[src/rtl/dcp_noc_decoder_if.sv]
// NoC input link plus decoded-packet bundle for dcp_noc_decoder.
// master = decoder side, slave = NoC source / DCP consumer side.
interface dcp_noc_decoder_if #(
  parameter int MAX_DATA = 8,
  parameter int CNT_W    = 4
);
  localparam int NOC_DATA_WIDTH   = 64;
  localparam int NOC_CHIPID_WIDTH = 14;
  localparam int NOC_X_WIDTH      = 8;
  localparam int NOC_Y_WIDTH      = 8;
  localparam int NOC_FBITS_WIDTH  = 4;
  localparam int MSG_TYPE_WIDTH   = 8;
  localparam int MSG_MSHRID_WIDTH = 8;
  localparam int MSG_LENGTH_WIDTH = 8;
  localparam int PHY_ADDR_WIDTH   = 40;

  logic                               noc_in_val;
  logic [NOC_DATA_WIDTH-1:0]          noc_in_data;
  logic                               noc_in_rdy;
  logic                               dec_val;
  logic                               dec_ack;
  logic [MSG_TYPE_WIDTH-1:0]          dec_type;
  logic [MSG_MSHRID_WIDTH-1:0]        dec_mshrid;
  logic [MSG_LENGTH_WIDTH-1:0]        dec_length;
  logic                               dec_resp;
  logic [PHY_ADDR_WIDTH-1:0]          dec_address;
  logic [15:0]                        dec_options_2;
  logic [NOC_CHIPID_WIDTH-1:0]        dec_src_chipid;
  logic [NOC_X_WIDTH-1:0]             dec_src_x;
  logic [NOC_Y_WIDTH-1:0]             dec_src_y;
  logic [NOC_FBITS_WIDTH-1:0]         dec_src_fbits;
  logic [MAX_DATA*NOC_DATA_WIDTH-1:0] dec_data;
  logic [CNT_W-1:0]                   dec_data_cnt;
  logic                               dec_overflow;
  logic                               drop_pulse;

  modport master (
    input  noc_in_val, noc_in_data, dec_ack,
    output noc_in_rdy, dec_val, dec_type, dec_mshrid, dec_length, dec_resp,
           dec_address, dec_options_2, dec_src_chipid, dec_src_x, dec_src_y,
           dec_src_fbits, dec_data, dec_data_cnt, dec_overflow, drop_pulse
  );

  modport slave (
    output noc_in_val, noc_in_data, dec_ack,
    input  noc_in_rdy, dec_val, dec_type, dec_mshrid, dec_length, dec_resp,
           dec_address, dec_options_2, dec_src_chipid, dec_src_x, dec_src_y,
           dec_src_fbits, dec_data, dec_data_cnt, dec_overflow, drop_pulse
  );
endinterface

[src/rtl/dcp_noc_decoder.sv]
// Parses DCP NoC flits into header fields plus a payload buffer, held under valid/ack until consumed.
// Optional DCP_NOC_DECODER_DEST_CHECK_EN: packets not addressed to this tile are consumed and dropped.
module dcp_noc_decoder #(
  parameter int MAX_DATA = 8,
  parameter int CNT_W    = 4
) (
  input  logic              clk,
  input  logic              rst_n,
  input  logic [13:0]       chipid,
  input  logic [7:0]        coreid_x,
  input  logic [7:0]        coreid_y,
  dcp_noc_decoder_if.master bus
);
  localparam int DW = 64;
  localparam logic [7:0] MSG_TYPE_NODATA_ACK = 8'd37;
  localparam logic [7:0] MSG_TYPE_DATA_ACK   = 8'd38;
  localparam logic [CNT_W-1:0] MAX_CNT = CNT_W'(MAX_DATA);

  typedef enum logic [2:0] {S_HDR1, S_HDR2, S_HDR3, S_PAYLOAD, S_HOLD} state_t;

  state_t           state_q, state_d;
  logic [7:0]       rem_q, type_q, mshrid_q, length_q;
  logic             resp_q;
  logic [39:0]      addr_q;
  logic [15:0]      opt2_q;
  logic [13:0]      src_chipid_q;
  logic [7:0]       src_x_q, src_y_q;
  logic [3:0]       src_fbits_q;
  logic [DW-1:0]    data_q [MAX_DATA];
  logic [CNT_W-1:0] cnt_q;
  logic             ovf_q, drop_q;

  logic       accept, last, dst_miss, h_resp;
  logic [7:0] h_len, h_type;
  logic       rdy_c, val_c, drop_c;

  assign accept = bus.noc_in_val && (state_q != S_HOLD);
  assign last   = (rem_q == 8'd1);
  assign h_len  = bus.noc_in_data[29:22];
  assign h_type = bus.noc_in_data[21:14];
  assign h_resp = (h_type == MSG_TYPE_DATA_ACK) || (h_type == MSG_TYPE_NODATA_ACK);

`ifdef DCP_NOC_DECODER_DEST_CHECK_EN
  assign dst_miss = (bus.noc_in_data[63:50] != chipid)
                 || (bus.noc_in_data[49:42] != coreid_x)
                 || (bus.noc_in_data[41:34] != coreid_y);
`else
  logic unused_tile_id;
  assign unused_tile_id = ^{chipid, coreid_x, coreid_y};
  assign dst_miss = 1'b0;
`endif

  always_ff @(posedge clk or negedge rst_n) begin
    if (!rst_n) state_q <= S_HDR1;
    else        state_q <= state_d;
  end

  always_comb begin
    state_d = state_q;
    case (state_q)
      S_HDR1: if (accept) begin
        if (h_len == 8'd0)          state_d = dst_miss ? S_HDR1 : S_HOLD;
        else if (h_resp || dst_miss) state_d = S_PAYLOAD;
        else                         state_d = S_HDR2;
      end
      S_HDR2:    if (accept) state_d = last ? S_HOLD : S_HDR3;
      S_HDR3:    if (accept) state_d = last ? S_HOLD : S_PAYLOAD;
      S_PAYLOAD: if (accept && last) state_d = drop_q ? S_HDR1 : S_HOLD;
      S_HOLD:    if (bus.dec_ack) state_d = S_HDR1;
      default:   state_d = S_HDR1;
    endcase
  end

  always_comb begin
    rdy_c  = (state_q != S_HOLD);
    val_c  = (state_q == S_HOLD);
    drop_c = accept && (((state_q == S_HDR1) && dst_miss && (h_len == 8'd0))
                     || ((state_q == S_PAYLOAD) && drop_q && last));
  end

  // Header 1 wipes every field so a short packet never exposes a previous packet's data.
  always_ff @(posedge clk or negedge rst_n) begin
    if (!rst_n) begin
      rem_q        <= '0;
      type_q       <= '0;
      mshrid_q     <= '0;
      length_q     <= '0;
      resp_q       <= 1'b0;
      addr_q       <= '0;
      opt2_q       <= '0;
      src_chipid_q <= '0;
      src_x_q      <= '0;
      src_y_q      <= '0;
      src_fbits_q  <= '0;
      cnt_q        <= '0;
      ovf_q        <= 1'b0;
      drop_q       <= 1'b0;
      for (int i = 0; i < MAX_DATA; i++) data_q[i] <= '0;
    end else if (accept) begin
      case (state_q)
        S_HDR1: begin
          rem_q        <= h_len;
          type_q       <= h_type;
          mshrid_q     <= bus.noc_in_data[13:6];
          length_q     <= h_len;
          resp_q       <= h_resp;
          addr_q       <= '0;
          opt2_q       <= '0;
          src_chipid_q <= '0;
          src_x_q      <= '0;
          src_y_q      <= '0;
          src_fbits_q  <= '0;
          cnt_q        <= '0;
          ovf_q        <= 1'b0;
          drop_q       <= dst_miss;
          for (int i = 0; i < MAX_DATA; i++) data_q[i] <= '0;
        end
        S_HDR2: begin
          rem_q  <= rem_q - 8'd1;
          addr_q <= bus.noc_in_data[39:0];
          opt2_q <= bus.noc_in_data[55:40];
        end
        S_HDR3: begin
          rem_q        <= rem_q - 8'd1;
          src_chipid_q <= bus.noc_in_data[63:50];
          src_x_q      <= bus.noc_in_data[49:42];
          src_y_q      <= bus.noc_in_data[41:34];
          src_fbits_q  <= bus.noc_in_data[33:30];
        end
        S_PAYLOAD: begin
          rem_q <= rem_q - 8'd1;
          if (!drop_q) begin
            if (cnt_q < MAX_CNT) begin
              for (int i = 0; i < MAX_DATA; i++)
                if (cnt_q == CNT_W'(i)) data_q[i] <= bus.noc_in_data;
              cnt_q <= cnt_q + CNT_W'(1);
            end else begin
              ovf_q <= 1'b1;
            end
          end
        end
        default: ;
      endcase
    end
  end

  assign bus.noc_in_rdy     = rdy_c;
  assign bus.dec_val        = val_c;
  assign bus.drop_pulse     = drop_c;
  assign bus.dec_type       = type_q;
  assign bus.dec_mshrid     = mshrid_q;
  assign bus.dec_length     = length_q;
  assign bus.dec_resp       = resp_q;
  assign bus.dec_address    = addr_q;
  assign bus.dec_options_2  = opt2_q;
  assign bus.dec_src_chipid = src_chipid_q;
  assign bus.dec_src_x      = src_x_q;
  assign bus.dec_src_y      = src_y_q;
  assign bus.dec_src_fbits  = src_fbits_q;
  assign bus.dec_data_cnt   = cnt_q;
  assign bus.dec_overflow   = ovf_q;

  for (genvar g = 0; g < MAX_DATA; g++) begin : g_slot
    assign bus.dec_data[g*DW +: DW] = data_q[g];
  end
endmodule

[src/flat_wrapper.sv]
// flat-port wrapper written by rule: the top's interface ports become plain ports
module dcp_noc_decoder_flat 
#(
  parameter int MAX_DATA = 8,
  parameter int CNT_W    = 4
)
  (clk, rst_n, chipid, coreid_x, coreid_y, bus_noc_in_val, bus_noc_in_data, bus_dec_ack, bus_noc_in_rdy, bus_dec_val, bus_dec_type, bus_dec_mshrid, bus_dec_length, bus_dec_resp, bus_dec_address, bus_dec_options_2, bus_dec_src_chipid, bus_dec_src_x, bus_dec_src_y, bus_dec_src_fbits, bus_dec_data, bus_dec_data_cnt, bus_dec_overflow, bus_drop_pulse);
  dcp_noc_decoder_if #(.MAX_DATA(MAX_DATA), .CNT_W(CNT_W)) bus_i ();
  input  logic clk;
  input  logic rst_n;
  input  logic [13:0] chipid;
  input  logic [7:0] coreid_x;
  input  logic [7:0] coreid_y;
  input wire logic [$bits(bus_i.noc_in_val)-1:0] bus_noc_in_val;
  input wire logic [$bits(bus_i.noc_in_data)-1:0] bus_noc_in_data;
  input wire logic [$bits(bus_i.dec_ack)-1:0] bus_dec_ack;
  output wire logic [$bits(bus_i.noc_in_rdy)-1:0] bus_noc_in_rdy;
  output wire logic [$bits(bus_i.dec_val)-1:0] bus_dec_val;
  output wire logic [$bits(bus_i.dec_type)-1:0] bus_dec_type;
  output wire logic [$bits(bus_i.dec_mshrid)-1:0] bus_dec_mshrid;
  output wire logic [$bits(bus_i.dec_length)-1:0] bus_dec_length;
  output wire logic [$bits(bus_i.dec_resp)-1:0] bus_dec_resp;
  output wire logic [$bits(bus_i.dec_address)-1:0] bus_dec_address;
  output wire logic [$bits(bus_i.dec_options_2)-1:0] bus_dec_options_2;
  output wire logic [$bits(bus_i.dec_src_chipid)-1:0] bus_dec_src_chipid;
  output wire logic [$bits(bus_i.dec_src_x)-1:0] bus_dec_src_x;
  output wire logic [$bits(bus_i.dec_src_y)-1:0] bus_dec_src_y;
  output wire logic [$bits(bus_i.dec_src_fbits)-1:0] bus_dec_src_fbits;
  output wire logic [$bits(bus_i.dec_data)-1:0] bus_dec_data;
  output wire logic [$bits(bus_i.dec_data_cnt)-1:0] bus_dec_data_cnt;
  output wire logic [$bits(bus_i.dec_overflow)-1:0] bus_dec_overflow;
  output wire logic [$bits(bus_i.drop_pulse)-1:0] bus_drop_pulse;
  assign bus_i.noc_in_val = bus_noc_in_val;
  assign bus_i.noc_in_data = bus_noc_in_data;
  assign bus_i.dec_ack = bus_dec_ack;
  assign bus_noc_in_rdy = bus_i.noc_in_rdy;
  assign bus_dec_val = bus_i.dec_val;
  assign bus_dec_type = bus_i.dec_type;
  assign bus_dec_mshrid = bus_i.dec_mshrid;
  assign bus_dec_length = bus_i.dec_length;
  assign bus_dec_resp = bus_i.dec_resp;
  assign bus_dec_address = bus_i.dec_address;
  assign bus_dec_options_2 = bus_i.dec_options_2;
  assign bus_dec_src_chipid = bus_i.dec_src_chipid;
  assign bus_dec_src_x = bus_i.dec_src_x;
  assign bus_dec_src_y = bus_i.dec_src_y;
  assign bus_dec_src_fbits = bus_i.dec_src_fbits;
  assign bus_dec_data = bus_i.dec_data;
  assign bus_dec_data_cnt = bus_i.dec_data_cnt;
  assign bus_dec_overflow = bus_i.dec_overflow;
  assign bus_drop_pulse = bus_i.drop_pulse;
  dcp_noc_decoder #(.MAX_DATA(MAX_DATA), .CNT_W(CNT_W)) u_core (.clk(clk), .rst_n(rst_n), .chipid(chipid), .coreid_x(coreid_x), .coreid_y(coreid_y), .bus(bus_i));
endmodule
[config.mk]
export PLATFORM = ihp-sg13g2
export DESIGN_NAME = dcp_noc_decoder_flat
export DESIGN_NICKNAME = d
export VERILOG_FILES = /design/src/rtl/dcp_noc_decoder_if.sv /design/src/rtl/dcp_noc_decoder.sv /design/src/flat_wrapper.sv
export SDC_FILE = /design/constraint.sdc
export NUM_CORES = 1
export LEC_CHECK = 0
export ABC_CLOCK_PERIOD_IN_PS = 1800
export BUFFER_PORTS_ARGS = -buffer_cell sg13g2_buf_2
export CAP_MARGIN = 40
export CORE_MARGIN = 24
export CORE_UTILIZATION = 54
export DETAILED_ROUTE_END_ITERATION = 6
export PLACE_DENSITY = 0.89
export SYNTH_ARGS = -nofsm -noshare
export SYNTH_HDL_FRONTEND = slang
export SYNTH_SLANG_ARGS = --single-unit
[constraint.sdc]
create_clock -name clk -period 1.8 [get_ports clk]
set_clock_uncertainty 0.05 [all_clocks]
set_input_delay 0.36 -clock clk [delete_from_list [all_inputs] [get_ports clk]]
set_output_delay 0.36 -clock clk [all_outputs]
set_load 0.005 [all_outputs]
==> results of run 1 <==
[kinds of logic (layout without fill, tap and decap cells)]
family	after synthesis	after routing	synth area share, %
AND/OR/NAND/NOR	529	529	8.70
other	1	2	0.0144
XOR/XNOR	2	2	0.0578
AO/OA/AOI/OAI	407	407	7.44
flip-flops	643	643	62.7
buffers and inverters	259	1257	9.45
multiplexers	323	323	11.7
[through the flow]
stage	instance area, um2	util [%]	setup slack [ps]	power [mW]	TNS [ps]
after floorplan	50300	-	439	33.8	0
after global routing	60800	65.9	-9.19	57.5	-55.4
after global placement	55500	60.2	30.4	40.6	0
final	60800	65.9	52.5	56.3	0
after detailed placement	55500	60.3	-25.3	41.4	-25.3
after CTS	60700	65.9	-0.471	55.8	-0.784
[worst max-delay path by stage]
stage | startpoint | to | cells past startpoint
after floorplan | bus_noc_in_val | u_core.bus.dec_data[16] | 9
after global placement | u_core.state_q[0] | u_core.bus.dec_data[275] | 9
after detailed placement | u_core.state_q[0] | u_core.bus.dec_data[270] | 9
after CTS | u_core.state_q[0] | u_core.bus.dec_data[216] | 8
after global routing | u_core.state_q[0] | u_core.bus.dec_data[90] | 8
final | u_core.state_q[1] | u_core.bus.dec_data[265] | 8
[what timing repair did]
| action | in CTS | in global routing |
|---|---|---|
| setup buffers | 1 | 2 |
| resized for setup | 0 | 7 |
| pin swaps | 1 | 2 |
| setup endpoints to repair | 22 | 124 |
| endpoints found under the hold margin | 0 | 0 |
[registers in the layout, indices dropped and copies added, names as in the netlist]
| register | flops |
|---|---|
| u_core.bus.dec_address | 40 |
| u_core.bus.dec_data | 512 |
| u_core.bus.dec_data_cnt | 4 |
| u_core.bus.dec_length | 8 |
| u_core.bus.dec_mshrid | 8 |
| u_core.bus.dec_options_2 | 16 |
| u_core.bus.dec_overflow | 1 |
| u_core.bus.dec_resp | 1 |
| u_core.bus.dec_src_chipid | 14 |
| u_core.bus.dec_src_fbits | 4 |
| u_core.bus.dec_src_x | 8 |
| u_core.bus.dec_src_y | 8 |
| u_core.bus.dec_type | 8 |
| u_core.rem_q | 8 |
| u_core.state_q | 3 |
[final cells by class]
type,count,area (um2)
clock buffers,114,5170
repair buffers,1111,9890
inverters,32,174
diodes,1,5.44
flip-flops and latches,643,31500
multi-input cells,1261,14000
tie cells,1,7.26
fillers,3502,31400
[metal layers]
layer | up-vias | share of wire (%) | track usage [%]
Metal3 | 1868 | 48 | 27.3
Metal4 | 143 | 8.3 | 1.43
Metal1 | 9894 | - | -
Metal5 | - | 1.6 | 0.749
Metal2 | 11600 | 42 | 35.1
[tightest hold or removal path, stage by stage]
cell	delay (ps)
buf_2	70
nand2_1	40
o21ai_1	50
[Yosys cell counts (all sizes together)]
| cell | number | area (um2) |
|---|---|---|
| a21o | 3 | 38.1 |
| a21oi | 14 | 138 |
| a221oi | 3 | 43.5 |
| a22oi | 6 | 65.1 |
| and2 | 43 | 390 |
| buf | 227 | 4580 |
| dfrbpq | 643 | 31500 |
| inv | 32 | 174 |
| mux2 | 323 | 5860 |
| nand2 | 274 | 2020 |
| nand2b | 4 | 36.3 |
| nand3 | 133 | 1210 |
| nand3b | 4 | 50.8 |
| nand4 | 6 | 65.3 |
| nor2 | 37 | 287 |
| nor2b | 7 | 70.8 |
| nor3 | 8 | 87.1 |
| nor4 | 4 | 43.5 |
| o21ai | 381 | 3460 |
| or2 | 3 | 27.2 |
| or3 | 3 | 38.1 |
| or4 | 3 | 43.5 |
| tielo | 1 | 7.26 |
| xnor2 | 2 | 29.0 |
[power by group through the flow]
stage	registers, mW	logic (mW)	clock network [mW]
after floorplan	29.7	4.09	0
after global placement	30.3	10.4	0
after detailed placement	30.6	10.9	0
after CTS	30.8	11.3	13.7
after global routing	31.2	12.1	14.2
final	31.0	11.5	13.8
[cells in the final DEF (no fill, tap or decap), types with 19 or more instances in the layout]
cell type / Yosys / layout
buf_2: 67 / 759
buf_4: 47 / 19
dfrbpq_1: 643 / 643
and2_1: 43 / 42
nand2_1: 264 / 264
inv_1: 32 / 32
nand3_1: 133 / 133
o21ai_1: 381 / 381
buf_8: 39 / 19
buf_16: 48 / 114
buf_1: 26 / 314
nor2_1: 32 / 28
mux2_1: 323 / 323
==> flow_summary.json, run 1 <==
{
  "cpMostUsedCell": "buf_1",
  "syn_avg_cell_area_um2": 23.2,
  "die_area_um2": 125000,
  "place.gp.congestion": 0.663,
  "hold_depth": 3,
  "worstHoldStart": "bus_noc_in_data[57]",
  "wl_per_cell_um": 50.5,
  "cts_max_level": 4,
  "mappedNetlistArea_um2": 50300,
  "worstPathRequired_ps": 1970,
  "n_tap_cell": 0,
  "grt.overflow.total": 0,
  "fin_nets": 3246,
  "critPathLaunchType": "register",
  "fin_crit_ps": 1750,
  "crit_type": "reg2reg",
  "hold_slack_ps": 166,
  "syn_to_final_growth_pct": 20.9,
  "wl_metal2_mm": 67.1,
  "reg2reg_to": "u_core.bus.dec_data[265]",
  "power.density_nw_per_um2": 927,
  "r2r_cells": 8,
  "synth_nets": 2262,
  "cp.buffers_inverters": 5,
  "dr.first_iter.drc_count": 2581,
  "crit_arrival_ps": 1920,
  "comb_power_share_pct": 20.4,
  "critical_path_peak_fanout": 8,
  "detailed_place_hpwl_mm": 115,
  "grt_use_total_pct": 15.9,
  "max_slew.worst_pin.slew_ps": 435,
  "place_inst": 3045,
  "numCtsBuffers": 98,
  "root_buffer": "buf_16",
  "p_leak_nw": 2620,
  "swShare_pct": 24.5,
  "rows": 80,
  "max_freq_mhz": 572,
  "drive_above_1_share_pct": 29.7,
  "via_count": 23500,
  "io_buffers": 701,
  "cts.sinks": 643,
  "peakVddDrop_mv": 16.3,
  "cp_slowest_cell": "dfrbpq_1",
  "cp_slowest_stage_delay_ps": 260,
  "dr.pass1.iters": 5,
  "viasPerCell": 7.44,
  "die_x_um": 353,
  "crit_family": "buffers and inverters",
  "wl_mm": 160,
  "synthCells": 2164,
  "coreArea_um2": 92200,
  "synth.distinct_cells": 33,
  "grt_max_degree": 17,
  "final_cells": 3163,
  "violations": "fanout limit",
  "ant_nets": 0,
  "drv_fanout": 1,
  "setup_viol": 0,
  "end_kind": "register",
  "ys_warn_count": 1,
  "status": "complete, but fails checks",
  "finalHoldViolations": 0,
  "grt_pass1_wl_mm": 221,
  "clk_pin_slew_ps": 30,
  "netSwitchingPower_mw": 13.8,
  "finalCritPeriodShare_pct": 97.1,
  "wl_metal3_mm": 76.8,
  "r2r_slack_ps": 50,
  "cts_buffer_depth": 3,
  "intPower_mw": 42.6,
  "metal4WireLength_mm": 13.3,
  "final_max_slew_viol_count": 0,
  "insertion_delay_ps": 340,
  "rsz0062_at_grt": "yes",
  "ys_ff_latch": 643,
  "top_level_ports": 733,
  "max_slew_margin_pct": 82.7,
  "path_cells": "buf_1 -> nand3b_1 -> buf_1 -> buf_1 -> buf_1 -> buf_1 -> nor2_1 -> mux2_1",
  "reg2reg_from": "u_core.state_q[1]",
  "cts_hold_buf": 0,
  "seq_area_frac_synth_pct": 62.7,
  "p_seq_share_pct": 55.1,
  "clock_power_share_pct": 24.6,
  "start_util_pct": 54.5,
  "grt_antenna_before_repair": 1,
  "drc": 0,
  "maxCapViolCount": 0,
  "holdPathEnd": "u_core.bus.dec_src_chipid[7]",
  "die_y_um": 353,
  "min_path_type": "in2reg",
  "grt_pass1_vias": 22700,
  "cts_tree": "done"
}
No activity file was read; power rests on OpenSTA's default activity.
==> run 2, diff against run 1 <==
--- a/config.mk
+++ b/config.mk
@@ -11,7 +11,7 @@
 export CORE_MARGIN = 24
 export CORE_UTILIZATION = 54
 export DETAILED_ROUTE_END_ITERATION = 6
-export PLACE_DENSITY = 0.89
+export PLACE_DENSITY_LB_ADDON = 0.1
 export SYNTH_ARGS = -nofsm -noshare
 export SYNTH_HDL_FRONTEND = slang
 export SYNTH_SLANG_ARGS = --single-unit
==> run 2 against run 1 <==
The flow still finishes with violations (fanout limit). Clock-buffer cell count unchanged. Combinational power decreased by 7%. Register-to-register slack improved by 130 ps. Die area unchanged. Sequential share of layout area increased by 0.11 points. Power decreased by 3.0%. Final area decreased by 0.21%. Global-route usage decreased by 2.5 points. Worst setup slack improved by 97 ps.
==> flow_summary.json, run 2 (synthesized netlist as in run 1, its figures left out) <==
{
  "status": "complete, but fails checks",
  "violations": "fanout limit",
  "n_tap_cell": 0,
  "wl_metal3_mm": 72.2,
  "cts_max_level": 4,
  "cp_slowest_cell": "dfrbpq_1",
  "cts.sinks": 643,
  "wl_per_cell_um": 42.3,
  "worstHoldStart": "bus_noc_in_data[57]",
  "via_count": 19700,
  "p_leak_nw": 2490,
  "finalHoldViolations": 0,
  "viasPerCell": 6.24,
  "worstPathRequired_ps": 1390,
  "die_y_um": 353,
  "place_inst": 3031,
  "clk_pin_slew_ps": 20,
  "grt.overflow.total": 0,
  "final_cell_mix": "766 x buf_2, 643 x dfrbpq_1, 381 x o21ai_1",
  "wl_mm": 133,
  "cpMostUsedCell": "buf_2",
  "path_cells": "buf_2 -> nor2_1 -> buf_1 -> nand2_2 -> inv_1 -> buf_2",
  "peakVddDrop_mv": 20.3,
  "root_buffer": "buf_16",
  "cts_hold_buf": 0,
  "r2r_slack_ps": 180,
  "cp_slowest_stage_delay_ps": 240,
  "die_x_um": 353,
  "largest_reg_flops": 512,
  "final_common_cell": "buf_2",
  "drc": 0,
  "fin_crit_ps": 1650,
  "place.gp.congestion": 0.625,
  "hold_depth": 3,
  "critPathLaunchType": "register",
  "reg2reg_from": "u_core.state_q[1]",
  "startpoint": "u_core.state_q[0]",
  "final_max_slew_viol_count": 0,
  "coreArea_um2": 92200,
  "insertion_delay_ps": 340,
  "reg2reg_to": "u_core.bus.dec_data[461]",
  "setup_tns_ps": 0,
  "antenna_cells": 0,
  "dr.first_iter.drc_count": 979,
  "numCtsBuffers": 98,
  "ant_nets": 0,
  "post-route-util_pct": 65.8,
  "dr.pass1.iters": 5,
  "metal4WireLength_mm": 1.51,
  "fillCellCount": 4246,
  "cts_tree": "done",
  "final_area_um2": 60600,
  "crit_type": "reg2out",
  "max_slew_margin_pct": 84.1,
  "final_cells": 3147,
  "holdPathEnd": "u_core.bus.dec_src_chipid[7]",
  "rows": 80,
  "critical_path_peak_fanout": 8,
  "wl_metal2_mm": 59.1,
  "detailed_place_hpwl_mm": 109,
  "power.density_nw_per_um2": 901,
  "r2r_cells": 9,
  "end_kind": "primary output",
  "drive_above_1_share_pct": 30.0,
  "setup_viol": 0,
  "grt_max_degree": 17,
  "grt_pass1_vias": 21200,
  "grt_use_total_pct": 13.4,
  "rsz0062_at_grt": "no",
  "grt_pass1_wl_mm": 186,
  "die_area_um2": 125000,
  "crit_arrival_ps": 1240,
  "maxCapViolCount": 0,
  "placed_area_um2": 55400,
  "grt_antenna_before_repair": 0,
  "drv_fanout": 1,
  "top_level_ports": 733,
  "max_slew.worst_pin.slew_ps": 400,
  "cts_buffer_depth": 3,
  "fin_nets": 3231,
  "io_buffers": 701,
  "syn_to_final_growth_pct": 20.7,
  "max_freq_mhz": 606,
  "finalCritPeriodShare_pct": 91.7,
  "min_path_type": "in2reg",
  "start_util_pct": 54.5
}
[run 2: cell count changes in the layout (fill, tap and decap cells not counted), moves of 3 or more]
cell / previous run / this run
buf_8: 19 / 16
buf_2: 759 / 766
buf_1: 314 / 290
nor2_2: 9 / 5
nor2_1: 28 / 32
buf_4: 19 / 24
[run 2: worst max path at each step]
| stage | endpoint | cells after the start |
|---|---|---|
| 5_1_grt | bus_dec_val | 6 |
| 4_1_cts | bus_dec_val | 6 |
| 6_report | bus_dec_val | 6 |
| 3_5_place_dp | u_core.bus.dec_data[502] | 8 |
| 2_1_floorplan | u_core.bus.dec_data[16] | 9 |
| 3_3_place_gp | u_core.bus.dec_data[504] | 8 |
[run 2: through the flow]
stage	hold slack, ps	power (mW)	setup WS, ps
global placement	221	40.8	111
floorplan	220	33.8	439
global route	83.1	56.4	16.2
CTS	95.7	54.7	20.1
detailed placement	225	41.1	79.7
finish	157	54.7	149
[run 2: worst max-delay path: cells and delay by family (launching register included)]
| family | cells | cell delay [ps] |
|---|---|---|
| buffers and inverters | 4 | 440 |
| flip-flops | 1 | 240 |
| AND/OR/NAND/NOR | 2 | 220 |
[run 2: what timing repair did]
action	CTS	global route
setup buffers	0	2
setup endpoints to repair	0	13
resized for setup	0	4
[run 2: metal layers]
| layer | GRT usage (%) | up-vias | share of wire (%) |
|---|---|---|---|
| Metal1 | - | 9858 | - |
| Metal4 | 0.0702 | 4 | 1.1 |
| Metal2 | 27.3 | 9531 | 44 |
| Metal3 | 26.1 | 260 | 54 |
| Metal5 | 0.103 | - | 0.21 |
[run 2: area by class of cell]
cell class | count | area [um2] | area share [%]
Timing Repair Buffer | 1096 | 9780 | 16.1
Tie cell | 1 | 7.26 | 0.0120
Multi-Input combinational cell | 1261 | 14000 | 23.1
Sequential cell | 643 | 31500 | 51.9
Inverter | 32 | 174 | 0.287
Clock buffer | 114 | 5170 | 8.53
[run 2: where the power goes]
part / switching (mW) / total [mW] / internal (mW)
clock: 4.45 / 13.6 / 9.18
sequential: 2.56 / 30.4 / 27.8
combinational: 5.12 / 10.7 / 5.56
total: 12.1 / 54.7 / 42.5
==> run 3, diff against run 2 <==
==> constraint.sdc (replaced) <==
create_clock -name clk -period 1.8 [get_ports clk]
set_clock_uncertainty 0.05 [all_clocks]
set_input_delay 0.45 -clock clk [delete_from_list [all_inputs] [get_ports clk]]
set_output_delay 0.45 -clock clk [all_outputs]
set_load 0.005 [all_outputs]
==> run 3 against run 2 <==
The flow still finishes with violations (fanout limit). Sequential power is essentially flat. Via count grew 0.97%. Flip-flop and latch count is the same. Critical endpoint is now u_core.bus.dec_data[483]. Largest power group unchanged.
==> flow_summary.json, run 3 (synthesized netlist as in run 1, its figures left out) <==
{
  "status": "complete, but fails checks",
  "violations": "fanout limit",
  "maxCapViolCount": 0,
  "drive_above_1_share_pct": 31.4,
  "final_common_cell": "buf_2",
  "fin_nets": 3240,
  "max_slew.worst_pin.slew_ps": 421,
  "crit_type": "reg2reg",
  "cts_buffer_depth": 3,
  "cp.buffers_inverters": 4,
  "final_cell_mix": "769 x buf_2, 643 x dfrbpq_1, 381 x o21ai_1",
  "rsz0062_at_grt": "no",
  "numCtsBuffers": 98,
  "clk_pin_slew_ps": 30,
  "detailed_place_hpwl_mm": 109,
  "drv_fanout": 1,
  "path_cells": "buf_1 -> nand3b_1 -> a21o_1 -> buf_1 -> buf_1 -> buf_1 -> o21ai_1 -> o21ai_1",
  "grt_pass1_wl_mm": 187,
  "via_count": 19800,
  "grt.overflow.total": 0,
  "ant_nets": 0,
  "finalCritPeriodShare_pct": 92.7,
  "wl_per_cell_um": 42.2,
  "dr.first_iter.drc_count": 1147,
  "crit_family": "buffers and inverters",
  "end_kind": "register",
  "die_area_um2": 125000,
  "power.density_nw_per_um2": 893,
  "cp_slowest_cell": "dfrbpq_1",
  "setup_viol": 0,
  "p_leak_nw": 2470,
  "viasPerCell": 6.29,
  "grt_antenna_before_repair": 0,
  "critPathLaunchType": "register",
  "cts_hold_buf": 0,
  "top_level_ports": 733,
  "cpMostUsedCell": "buf_1",
  "root_buffer": "buf_16",
  "max_slew_margin_pct": 83.2,
  "final_max_slew_viol_count": 0,
  "grt_use_total_pct": 13.5,
  "antenna_cells": 0,
  "place.gp.congestion": 0.641,
  "die_y_um": 353,
  "crit_arrival_ps": 1840,
  "fin_crit_ps": 1670,
  "cts.sinks": 643,
  "setup_tns_ps": 0,
  "max_freq_mhz": 600,
  "insertion_delay_ps": 340,
  "cts_tree": "done",
  "coreArea_um2": 92200,
  "finalHoldViolations": 0,
  "n_tap_cell": 0,
  "rows": 80,
  "cp_slowest_stage_delay_ps": 250,
  "grt_pass1_vias": 21200,
  "largest_reg_flops": 512,
  "place_inst": 3042,
  "wl_mm": 133,
  "min_path_type": "reg2reg",
  "start_util_pct": 54.5,
  "dr.pass1.iters": 4,
  "critical_path_peak_fanout": 8,
  "cts_max_level": 4,
  "io_buffers": 701,
  "final_cells": 3156,
  "peakVddDrop_mv": 15.8,
  "grt_max_degree": 17,
  "syn_to_final_growth_pct": 22.0,
  "die_x_um": 353,
  "worstPathRequired_ps": 1970,
  "drc": 0,
  "postCtsSetupRepairBufs": 0
}
[run 3: cell count changes in the layout (fill, tap and decap cells not counted), sizes merged]
cell  before   now
buf     1210  1219
[run 3: final cells by class]
| type | count | area, um2 |
|---|---|---|
| Timing Repair Buffer | 1105 | 10500 |
| Sequential cell | 643 | 31500 |
| Multi-Input combinational cell | 1261 | 14000 |
| Inverter | 32 | 174 |
| Fill cell | 4147 | 30800 |
| Clock buffer | 114 | 5170 |
| Tie cell | 1 | 7.26 |
[run 3: worst paths after layout]
| kind | from | to | slack, ps | cells after the start |
|---|---|---|---|---|
| hold reg to reg | u_core.bus.dec_src_chipid[8] | u_core.bus.dec_src_chipid[8] | 230 | 2 |
| min in group asynchronous | rst_n | u_core.bus.dec_data[492] | 450 | 1 |
| setup / recovery | u_core.state_q[1] | u_core.bus.dec_data[483] | 130 | 8 |
| setup reg to reg | u_core.state_q[1] | u_core.bus.dec_data[483] | 130 | 8 |
| max in group asynchronous | rst_n | u_core.bus.dec_data[507] | 670 | 4 |
| hold / removal | u_core.bus.dec_src_chipid[8] | u_core.bus.dec_src_chipid[8] | 230 | 2 |
[run 3: per-stage QoR]
stage	hold WS (ps)	area [um2]	utilization (%)	setup WS [ps]	power, mW
after floorplan	220	50300	-	349	33.8
after detailed placement	225	56200	60.9	19.8	41.3
final	235	61300	66.5	132	54.8
after CTS	190	61300	66.5	65.3	54.8
after global routing	194	61300	66.5	7.67	56.6
after global placement	221	56100	60.9	78.5	40.9
[run 3: routing by layer]
layer,wire [um],up-vias,track usage [%]
Metal3,71700,348,26.1
Metal4,1720,11,0.0501
Metal5,349,-,0.122
Metal2,59500,9602,27.7
Metal1,-,9882,-
[run 3: timing repair]
action,in CTS,in global routing
hold endpoints to repair,0,0
gates resized for setup,1,1
setup endpoints to repair,2,1
[run 3: where the power goes]
group | switching [mW] | total (mW) | internal, mW
combinational | 5.06 | 10.7 | 5.62
sequential | 2.74 | 30.6 | 27.8
clock | 4.39 | 13.6 | 9.18
[run 3: worst reg2reg max path: stages, from the launching register on]
cell and delay (ps):
dfrbpq_1 250, buf_1 160, nand3b_1 100, a21o_1 230
buf_1 140, buf_1 190, buf_1 210, o21ai_1 150
o21ai_1 70
